--- src/rtl/phase_report_seq.sv ---
// Phase-result frame sequencer: snapshots four channel captures, derives offsets
// relative to channel 1 and streams a fixed 20-byte frame over a valid/ready byte link.
module phase_report_seq #(
  parameter logic [7:0] P_SYNC = 8'hA5,
  parameter int         P_W    = 29
) (
  input  logic           i_clk,
  input  logic           i_res_n,
  input  logic           i_ph_en,
  input  logic [P_W-1:0] i_ph1,
  input  logic [P_W-1:0] i_ph2,
  input  logic [P_W-1:0] i_ph3,
  input  logic [P_W-1:0] i_ph4,
  output logic [7:0]     o_tx_data,
  output logic           o_tx_valid,
  input  logic           i_tx_ready,
  output logic           o_busy,
  output logic           o_overrun,
  output logic [7:0]     o_frame_cnt
);

  typedef enum logic [1:0] {IDLE, CALC, SEND} state_t;

  state_t         state;
  logic [P_W-1:0] snap [4];
  logic [P_W-1:0] prev [4];
  logic [7:0]     frame [1:19];
  logic [4:0]     idx;

  logic [P_W-1:0] diff  [3];
  logic [31:0]    words [4];
  logic [3:0]     stale;
  logic [7:0]     nxt   [20];
  logic [7:0]     chk;

  // Frame image computed from the snapshots; the subtraction wraps naturally at P_W bits.
  always_comb begin
    for (int i = 0; i < 4; i++) begin
      stale[i] = (snap[i] == prev[i]);
    end
    words[0] = {{(32-P_W){1'b0}}, snap[0]};
    for (int i = 0; i < 3; i++) begin
      diff[i]      = snap[i+1] - snap[0];
      words[i+1]   = {{(32-P_W){diff[i][P_W-1]}}, diff[i]};
    end
    nxt[0] = P_SYNC;
    nxt[1] = o_frame_cnt;
    nxt[2] = {4'b0000, stale};
    for (int n = 0; n < 4; n++) begin
      for (int b = 0; b < 4; b++) begin
        nxt[3 + 4*n + b] = words[n][8*(3-b) +: 8];
      end
    end
    chk = 8'h00;
    for (int k = 1; k < 19; k++) begin
      chk = chk ^ nxt[k];
    end
    nxt[19] = chk;
  end

  always_ff @(posedge i_clk or negedge i_res_n) begin
    if (!i_res_n) begin
      state       <= IDLE;
      idx         <= 5'd0;
      o_tx_data   <= 8'h00;
      o_tx_valid  <= 1'b0;
      o_busy      <= 1'b0;
      o_overrun   <= 1'b0;
      o_frame_cnt <= 8'h00;
      for (int i = 0; i < 4; i++) begin
        snap[i] <= '0;
        prev[i] <= '0;
      end
      for (int k = 1; k < 20; k++) begin
        frame[k] <= 8'h00;
      end
    end else begin
      // Any strobe outside IDLE is dropped and reported one cycle later.
      o_overrun <= i_ph_en && (state != IDLE);
      case (state)
        IDLE: begin
          if (i_ph_en) begin
            snap[0] <= i_ph1;
            snap[1] <= i_ph2;
            snap[2] <= i_ph3;
            snap[3] <= i_ph4;
            o_busy  <= 1'b1;
            state   <= CALC;
          end
        end
        CALC: begin
          for (int k = 1; k < 20; k++) begin
            frame[k] <= nxt[k];
          end
          for (int i = 0; i < 4; i++) begin
            prev[i] <= snap[i];
          end
          idx        <= 5'd0;
          o_tx_data  <= nxt[0];
          o_tx_valid <= 1'b1;
          state      <= SEND;
        end
        SEND: begin
          if (o_tx_valid && i_tx_ready) begin
            if (idx == 5'd19) begin
              o_tx_valid  <= 1'b0;
              o_tx_data   <= 8'h00;
              o_busy      <= 1'b0;
              o_frame_cnt <= o_frame_cnt + 8'd1;
              state       <= IDLE;
            end else begin
              idx       <= idx + 5'd1;
              o_tx_data <= frame[idx + 5'd1];
            end
          end
        end
        default: state <= IDLE;
      endcase
    end
  end

endmodule
--- config.mk ---
export PLATFORM = ihp-sg13g2
export DESIGN_NAME = phase_report_seq
export DESIGN_NICKNAME = d
export VERILOG_FILES = /design/src/rtl/phase_report_seq.sv
export SDC_FILE = /design/constraint.sdc
export NUM_CORES = 1
export LEC_CHECK = 0
export BUFFER_PORTS_ARGS = -buffer_cell sg13g2_buf_4
export CAP_MARGIN = 20
export CORE_UTILIZATION = 52
export DETAILED_ROUTE_END_ITERATION = 10
export GPL_TIMING_DRIVEN = 0
export HOLD_SLACK_MARGIN = 0.1
export PLACE_DENSITY = 0.68
export SYNTH_ARGS = -nofsm -noshare
export SYNTH_HDL_FRONTEND = slang
export SYNTH_SLANG_ARGS = --single-unit
--- constraint.sdc ---
create_clock -name i_clk -period 5.3 [get_ports i_clk]
set_clock_uncertainty 0.05 [all_clocks]
set_input_delay 0.265 -clock i_clk [delete_from_list [all_inputs] [get_ports i_clk]]
set_output_delay 0.265 -clock i_clk [all_outputs]
set_load 0.005 [all_outputs]
==> flow_metrics.tcl <==
set metrics [dict create \
    drt-wirelength-per-cell_um 40.07 \
    n_antenna_cell 0 \
    hpwl_um 90950 \
    seq_area_frac_synth_pct 44.70 \
    drv_cap 0 \
    critPathArrivalTime_ns 3.85 \
    setup_viol 0 \
    ys_types 39 \
    design.core.area_um2 76420 \
    mostFrequentLayoutCell "dfrbpq_1" \
    top_layer "Metal5" \
    fin_cells 2798 \
    fin_nets 2917 \
    fin_crit_sh_pct 69.53 \
    hold_buffers 116 \
    ys.flop_type "dfrbpq_1" \
    grt_max_degree 9 \
    synthCells 2314 \
    syn_to_final_growth_pct 18.90 \
    fin_ws_ns 1.615 \
    max_freq_ghz 0.2714 \
    synth-warning-count 1 \
    clkTransAtPathRegs_ns 0.03 \
    hold_viol_final 0 \
    endpoint_kind "flop" \
    rows 73 \
    rsz0062_at_grt "false" \
    cts_buffers 55 \
    io_buffers 138 \
    die_h_um 312.4 \
    critPathKind "reg2reg" \
    relSlewSlack_pct 81.81 \
    start_util_pct 52.34 \
    n_tap_cell 0 \
    avgSynthCellArea_um2 17.29 \
    cp_cell_sequence "buf_4, buf_8, buf_1, inv_2, a221oi_1, or4_1, nand4_1, a21oi_1, nor4_2, a21oi_1, or2_1, buf_4, o21ai_1, a21o_1, buf_4, a21o_1, o21ai_1, a21oi_2, xor2_1, xnor2_1, mux2_1" \
    routed_via_density 6.889 \
    layout-drive-gt1-share_pct 10.15 \
    ff2ff_path_depth 21 \
    synth_top_area_share_pct 44.70 \
    drv_slew 0 \
    cts_sinks 365 \
    grt_pass1_wl_um 158700 \
    routed_wl_um 112100 \
    dpl.cell_count 2624 \
    drt-initial-drc-count 1808 \
    hp-class "in2reg" \
    grtUsageTotal_pct 14.75 \
    synth-seq-cells 365 \
    synth_nets 2434 \
    boundaryPins 139 \
    place_ws_ns 1.670 \
    grt_pass1_vias 19130 \
    clk_path_buf_depth 3 \
    wl_metal4_um 9310 \
    wl_metal3_um 51040 \
    worst_pin_slew_ns 0.4561 \
    detail-route-antenna-nets 0 \
    hold_depth 2 \
    grt-ovfl-total 0 \
    fin_crit_ns 3.685 \
    num_vias 19280 \
    worstSetupStartpointType "flop" \
    worstPathRequired_ns 5.46 \
    cts-root-buf "buf_8" \
    post-cts-setup-buffer-count 0 \
    antenna_found_initial 1 \
    synth_area_leaders "dfrbpq_1 (45%), xnor2_1 (10%), mux2_1 (9.6%)" \
    cts_tree "built" \
    worstPathMaxFanout 8 \
    h-tree-depth 3 \
    synth_area_leader_cell "dfrbpq_1" \
    mostFrequentLayoutCells "dfrbpq_1 (365), buf_1 (359), xnor2_1 (283), o21ai_1 (243), nand2_1 (216)" \
    worst_skew_pair.late_latency_ns 0.34 \
    die-area_um2 97570 \
    wl_metal2_um 51390 \
    crit_path_frequent_cell "buf_4" \
    outcome "finished, final reports clean" \
    post_cts_resized 0 \
    drt-pass1-iter-count 5 \
    drv_fanout 0 \
    place.gp.congestion 0.5815 \
    synth_area_um2 40000 \
    drc 0 \
    cp_slowest_cell "nor4_2" \
    fp.dieW_um 312.4 \
    fin_setup_tns_ns 0 \
    critPathMaxStageDelay_ns 0.34 \
]
[cell type report]
cell class / instances / area (µm²)
fillers: 3715 / 28860
multi-input cells: 1632 / 19480
flip-flops and latches: 365 / 17880
repair buffers: 426 / 5146
clock buffers: 58 / 2413
plain buffers: 251 / 2272
inverters: 66 / 368.3
[critical path, delay by kind of cell, from the launching register on]
| family | cells | cell delay, ns |
|---|---|---|
| multiplexers | 1 | 0.15 |
| flip-flops | 1 | 0.17 |
| AO/OA/AOI/OAI | 8 | 1.06 |
| XOR/XNOR | 2 | 0.52 |
| buffers and inverters | 6 | 0.76 |
| AND/OR/NAND/NOR | 4 | 0.83 |
[cells by family (layout without fill, tap and decap cells)]
group	after synthesis	count (layout)	synth area share (%)
AOI/OAI and AO/OA	416	416	10.44
xor gates and xnor gates	380	380	13.79
buffers and inverters	317	801	6.600
DFF	365	365	44.70
muxes	230	230	11.38
and+or+nand+nor	606	606	13.09
[worst paths after layout]
check                         start         end  slack, ns
hold reg to reg            frame[3]    frame[3]       0.23
setup reg to reg           nxt[106]    frame[0]       1.61
setup / recovery           nxt[106]    frame[0]       1.61
max in group asynchronous   i_res_n    snap[55]       3.51
hold / removal             i_ph1[0]    nxt[104]       0.15
min in group asynchronous   i_res_n  o_tx_valid       0.54
[per-stage QoR]
stage / instance area (µm²) / hold WS (ns) / utilization [%]
final: 47560 / 0.1499 / 62.23
after global routing: 47560 / 0.1213 / 62.23
after CTS: 47560 / 0.1306 / 62.23
after detailed placement: 43250 / 0.2255 / 56.60
after global placement: 42010 / 0.2203 / 54.96
after floorplan: 40000 / 0.2103 / -
[registers in the layout (all words and copies together), names as in the netlist]
signal	cells
o_frame_cnt	8
snap	87
o_tx_valid	1
o_tx_data	8
idx	5
frame	107
state	2
o_overrun	1
nxt	29
prev	116
o_busy	1
[synthesized netlist by cell type (3+ instances only)]
library cell / instances
nor4_1: 23
xor2_1: 97
nand2_1: 216
dfrbpq_1: 365
nor4_2: 4
and2_1: 18
mux2_1: 211
inv_2: 5
buf_2: 34
nor3_1: 32
and3_1: 3
nand3_1: 31
a22oi_1: 15
nor2b_2: 6
nand3b_1: 9
and4_1: 3
or4_1: 4
buf_4: 16
buf_8: 12
a21o_1: 28
nor2_1: 83
a21oi_1: 80
or2_1: 18
xnor2_1: 283
a221oi_1: 46
nor2b_1: 57
nand2b_1: 62
inv_1: 61
nand4_1: 28
buf_1: 187
or3_1: 4
mux4_1: 19
o21ai_1: 243
[per-layer routing]
layer	track usage, %	vias to the layer above
Metal5	0.1086	-
Metal1	-	9072
Metal2	34.06	9207
Metal3	23.92	961
Metal4	2.029	35
Power is not shown: default switching activity piles up to over one toggle a cycle in this logic, so the estimate is an artifact.
